**src/rtl/riscv_instr_issuer.sv**
```systemverilog
// riscv_instr_issuer: buffers a program and replays it one word per clock into the core.
// Define ISSUER_HAZARD_EN to insert NOP bubbles on RAW hazards; otherwise words issue back-to-back.
module riscv_instr_issuer #(
  parameter int DEPTH        = 64,
  parameter int HAZARD_DIST  = 2,
  parameter int DRAIN_CYCLES = 4,
  parameter int AW           = $clog2(DEPTH)
) (
  input  logic          clk,
  input  logic          rst,
  input  logic          clear,
  input  logic          load_valid,
  input  logic [31:0]   load_data,
  output logic          load_ready,
  input  logic          start,
  output logic [31:0]   in_instr,
  output logic          issue_valid,
  output logic [AW-1:0] pc_out,
  output logic          busy,
  output logic          done,
  output logic [15:0]   stall_cnt
);
  localparam logic [31:0] NOP = 32'h0000_0013;
  localparam int          DW  = $clog2(DRAIN_CYCLES + 1);

  typedef enum logic [1:0] {IDLE, RUN, DRAIN} state_t;
  state_t state, state_n;

  logic [31:0]   mem [DEPTH];
  logic [AW:0]   count, count_n;
  logic [AW-1:0] rd_ptr;
  logic [DW-1:0] drain_cnt;
  logic [31:0]   cur;
  logic          accept, hazard, last;

  assign cur        = mem[rd_ptr];
  assign load_ready = (state == IDLE) && (count < (AW+1)'(DEPTH));
  assign accept     = load_ready && load_valid;
  assign count_n    = clear ? '0 : count + (AW+1)'(accept);
  assign last       = ({1'b0, rd_ptr} == count - (AW+1)'(1));
  assign busy       = (state != IDLE);

`ifdef ISSUER_HAZARD_EN
  // hist[0] is the rd of the most recent issue slot; bubbles record x0
  logic [HAZARD_DIST-1:0][4:0] hist;
  logic use1, use2, wr;

  always_comb begin
    use1   = 1'b0;
    use2   = 1'b0;
    wr     = 1'b0;
    hazard = 1'b0;
    case (cur[6:0])
      7'b0110011:                         begin use1 = 1'b1; use2 = 1'b1; wr = 1'b1; end
      7'b1100011, 7'b0100011:             begin use1 = 1'b1; use2 = 1'b1; end
      7'b0010011, 7'b0000011, 7'b1100111: begin use1 = 1'b1; wr = 1'b1; end
      7'b0110111, 7'b0010111, 7'b1101111: wr = 1'b1;
      default: ;
    endcase
    for (int i = 0; i < HAZARD_DIST; i++)
      if (hist[i] != 5'd0 && ((use1 && hist[i] == cur[19:15]) || (use2 && hist[i] == cur[24:20])))
        hazard = 1'b1;
  end

  always_ff @(posedge clk or posedge rst) begin
    if (rst) hist <= '0;
    else if (state == IDLE) hist <= '0;
    else if (state == RUN) begin
      hist[0] <= (!hazard && wr) ? cur[11:7] : 5'd0;
      for (int i = 1; i < HAZARD_DIST; i++) hist[i] <= hist[i-1];
    end
  end
`else
  assign hazard = 1'b0;
`endif

  always_ff @(posedge clk or posedge rst) begin
    if (rst) state <= IDLE;
    else     state <= state_n;
  end

  always_comb begin
    state_n = state;
    case (state)
      IDLE:    if (start && count_n != '0) state_n = RUN;
      RUN:     if (!hazard && last) state_n = DRAIN;
      DRAIN:   if (drain_cnt == DW'(DRAIN_CYCLES)) state_n = IDLE;
      default: state_n = IDLE;
    endcase
  end

  // Buffer storage is not reset; count alone defines valid contents.
  always_ff @(posedge clk) begin
    if (accept) mem[count[AW-1:0]] <= load_data;
  end

  always_ff @(posedge clk or posedge rst) begin
    if (rst) begin
      in_instr    <= NOP;
      issue_valid <= 1'b0;
      pc_out      <= '0;
      done        <= 1'b0;
      stall_cnt   <= '0;
      count       <= '0;
      rd_ptr      <= '0;
      drain_cnt   <= '0;
    end else begin
      in_instr    <= NOP;
      issue_valid <= 1'b0;
      done        <= 1'b0;
      case (state)
        IDLE: begin
          count     <= count_n;
          drain_cnt <= '0;
          if (state_n == RUN) begin
            rd_ptr    <= '0;
            stall_cnt <= '0;
          end
        end
        RUN: begin
          if (hazard) begin
            if (stall_cnt != 16'hFFFF) stall_cnt <= stall_cnt + 16'd1;
          end else begin
            in_instr    <= cur;
            issue_valid <= 1'b1;
            pc_out      <= rd_ptr;
            rd_ptr      <= rd_ptr + AW'(1);
          end
        end
        DRAIN: begin
          drain_cnt <= drain_cnt + DW'(1);
          if (state_n == IDLE) done <= 1'b1;
        end
        default: ;
      endcase
    end
  end
endmodule

```
**config.mk**
```make
export PLATFORM = ihp-sg13g2
export DESIGN_NAME = riscv_instr_issuer
export DESIGN_NICKNAME = d
export VERILOG_FILES = /design/src/rtl/riscv_instr_issuer.sv
export SDC_FILE = /design/constraint.sdc
export NUM_CORES = 2
export LEC_CHECK = 0
export BUFFER_PORTS_ARGS = -buffer_cell sg13g2_buf_2
export CORE_MARGIN = 17
export CORE_UTILIZATION = 40
export DETAILED_ROUTE_END_ITERATION = 10
export GPL_TIMING_DRIVEN = 0
export MAX_ROUTING_LAYER = Metal4
export PLACE_DENSITY_LB_ADDON = 0.05
export SYNTH_ARGS = -nofsm -noshare
export SYNTH_HDL_FRONTEND = slang
export SYNTH_SLANG_ARGS = --single-unit
```
**constraint.sdc**
```tcl
create_clock -name clk -period 2.3 [get_ports clk]
set_clock_uncertainty 0.1 [all_clocks]
set_input_delay 0.345 -clock clk [delete_from_list [all_inputs] [get_ports clk]]
set_output_delay 0.345 -clock clk [all_outputs]
set_load 0.01 [all_outputs]
```
==> results_dict.tcl <==
set metrics [dict create \
    finalHoldViolCount 0 \
    seq_area_frac_synth 0.5821 \
    critPathKind "flip-flop to flip-flop" \
    start_util 0.4028 \
    placementRows 175 \
    min_period_ns 2.402 \
    fillCellCount 22470 \
    hold_start "load_data[1]" \
    cts_tree "done" \
    syn_to_final_growth_pct 28.45 \
    grt_setup_unrepaired "true" \
    p_total_mw 128.6 \
    grt_use_total 0.2448 \
    finalMaxSlewViolations 0 \
    nWellTaps 0 \
    worst_slack_ns -0.1015 \
    failed_checks "fanout limit, setup timing" \
    port_buffers 45 \
    r2r_slack_ns -0.10 \
    grt_start_max_net_pins 17 \
    r2r_cells 8 \
    syn_area_um2 177200 \
    crit_path_max_incr_delay_ns 0.51 \
    setup_tns_ns -0.2568 \
    numCtsBuffers 345 \
    whs_path_depth 3 \
    r2r_start "rd_ptr[4]" \
    p_leak_nw 15180 \
    holdPathEnd "mem[4][1]" \
    cts_buffer_depth 4 \
    dp_hpwl_um 541200 \
    clk_latency_ns 0.47 \
    max_slew_margin 0.6946 \
    regArea_um2 103200 \
    fmax_ghz 0.4164 \
    arrival_ns 2.51 \
    finalWirelength_um 698700 \
    syn_inst 6121 \
    die_y_um 699.7 \
    final_area_um2 227700 \
    final_nets 9530 \
    critical_path.top_delay_family "buffers and inverters" \
    tightest_slew_ns 0.7657 \
    clock-sinks 2106 \
    multi_input_area_um2 65530 \
    clk_pin_slew_ns 0.03 \
    grt_pass1_vias 66100 \
    core_um2 440100 \
    overflow 0 \
    end_kind "flip-flop" \
    crit_fanout 3 \
    gp_congestion 0.6217 \
    ys_ff_latch 2106 \
    drc_errors 0 \
    ir_drop_mv 14.58 \
    start_kind "flip-flop" \
    root_buffer "buf_16" \
    p_per_area_nw_per_um2 564.9 \
    setup_viol 3 \
    ios 95 \
    grt_pass1_wl_um 868400 \
    cpMaxStageDelayCell "o21ai_1" \
    antenna_left 0 \
    dieArea_um2 489500 \
    status "finished with violations" \
    worst-path-buf-inv 4 \
    placed_cell_area_um2 197300 \
    period_share 1.044 \
    drive_above_1_share 0.1466 \
    drt_iter0_drc 6405 \
    synth.avg_cell_area_um2 28.96 \
    r2r_end "in_instr[13]" \
    maxCapViolations 0 \
    hp-class "input port to flip-flop" \
    synth_cell_type_count 33 \
    htreeDepth 6 \
    hold_slack_ns 0.1690 \
    drv_fanout 3 \
    routedWlPerCell_um 73.23 \
    crit_chain "buf_2, inv_2, buf_8, buf_1, mux2_1, or3_1, nand4_1, o21ai_1" \
    die_width_um 699.7 \
    via_count 67090 \
    yosysWarnings 1 \
    cp_data_required_time_ns 2.41 \
    drtPass1Iterations 5 \
    grt_antenna_before_repair 24 \
    via_per_inst 7.032 \
]
state kept, by name, summed over array words and instances (netlist names):
register / flops
state: 2
drain_cnt: 3
issue_valid: 1
rd_ptr: 6
count: 7
in_instr: 32
done: 1
mem: 2048
pc_out: 6
worst max path at each step:
stage | start | endpoint | depth (start not counted)
after global routing | rd_ptr[0] | in_instr[19] | 13
after floorplan | rst | count[0] | 1
after global placement | rd_ptr[2] | in_instr[13] | 8
after CTS | rd_ptr[0] | in_instr[31] | 13
after detailed placement | rd_ptr[0] | in_instr[9] | 14
final | rd_ptr[4] | in_instr[13] | 8
worst register-to-register path, stage delays in order (launching register included):
cell	delay, ns
dfrbpq_1	0.17
buf_2	0.08
inv_2	0.04
buf_8	0.08
buf_1	0.37
mux2_1	0.30
or3_1	0.11
nand4_1	0.39
o21ai_1	0.52
per-layer routing:
layer | wire [um] | global-route usage
Metal2 | 325400 | 0.3979
Metal5 | 0 | -
Metal3 | 339400 | 0.3135
Metal4 | 33900 | 0.006697
timing repair:
| action | 4_1_cts | 5_1_grt |
|---|---|---|
| pin swaps | 50 | 40 |
| setup endpoints to repair | 1856 | 1021 |
| hold buffers | 30 | 0 |
| hold endpoints to repair | 82 | 0 |
| resized for setup | 1168 | 198 |
| setup buffers | 164 | 134 |
placed cells by master (no fill, tap or decap), types with 2 or more instances in the layout:
cell type	n
nor4_1	3
buf_2	241
antennanp	25
nand2b_1	50
or3_1	4
mux2_1	2099
inv_2	3
nand3_1	24
nor3_1	15
or2_1	5
mux4_1	584
a22oi_1	45
and2_2	2
buf_16	574
nand3b_1	4
nor2b_2	3
and2_1	15
nand2_2	18
inv_1	16
nor2_1	67
tiehi	2048
a221oi_1	18
nor2b_1	22
tielo	16
a21oi_1	49
nand4_1	11
nor2_2	20
a21o_1	2
or2_2	2
xnor2_1	2
dlygate4sd3_1	30
o21ai_1	93
nand2_1	63
dfrbpq_1	2105
xor2_1	2
buf_4	276
a21oi_2	7
buf_1	728
buf_8	243
cell type report:
| type | count | share of cell area |
|---|---|---|
| Antenna cell | 25 | 0.0005977 |
| Buffer | 746 | 0.05301 |
| Clock buffer | 370 | 0.07372 |
| Inverter | 20 | 0.0005260 |
| Multi-Input combinational cell | 3234 | 0.2878 |
| Sequential cell | 2106 | 0.4532 |
| Tie cell | 2064 | 0.06580 |
| Timing Repair Buffer | 976 | 0.06537 |
synthesized netlist by cell type:
library cell / instances / area (um^2)
nor4_1: 4 / 43.55
buf_4: 174 / 2526
inv_1: 20 / 108.9
or3_1: 4 / 50.80
a21oi_1: 56 / 508.0
and2_1: 17 / 154.2
a221oi_1: 18 / 261.3
xor2_1: 2 / 29.03
nand4_1: 11 / 119.8
buf_1: 319 / 2315
tielo: 1 / 7.258
nor2b_1: 25 / 226.8
buf_16: 11 / 499.0
a21o_1: 2 / 25.40
buf_2: 189 / 1715
xnor2_1: 2 / 29.03
nand2b_1: 51 / 462.7
nor3_1: 15 / 136.1
nor2_1: 79 / 573.4
mux2_1: 2100 / 38100
nand3b_1: 4 / 50.80
a22oi_1: 45 / 488.2
tiehi: 1 / 7.258
nor3_2: 1 / 16.33
mux4_1: 584 / 22250
buf_8: 66 / 1557
dfrbpq_1: 2106 / 103200
and3_1: 1 / 12.70
or2_1: 7 / 63.50
nand2_1: 81 / 587.9
nor2_2: 8 / 87.09
nand3_1: 24 / 217.7
o21ai_1: 93 / 843.7
power by group:
group | internal, mW | switching (mW)
logic | 19.9 | 21.6
clock network | 23.4 | 12.5
registers | 50.9 | 0.281
total | 94.2 | 34.4
cell families after synthesis:
| family | count (synthesis) | synth area share |
|---|---|---|
| flip-flops | 2106 | 0.5821 |
| AND/OR/NAND/NOR | 332 | 0.01582 |
| XOR/XNOR | 4 | 0.0003276 |
| buffers and inverters | 779 | 0.04920 |
| multiplexers | 2684 | 0.3405 |
| other | 2 | 0.00008189 |
| AO/OA/AOI/OAI | 214 | 0.01200 |
metrics by stage:
stage,util,std cells,setup slack [ns]
global route,0.5171,9523,-0.1214
CTS,0.5112,9406,-0.1626
finish,0.5173,9541,-0.1015
floorplan,-,8183,0.6285
global placement,0.4377,8228,-1.428
detailed placement,0.4484,8847,-4.167
No activity file was read; power rests on OpenSTA's default activity.
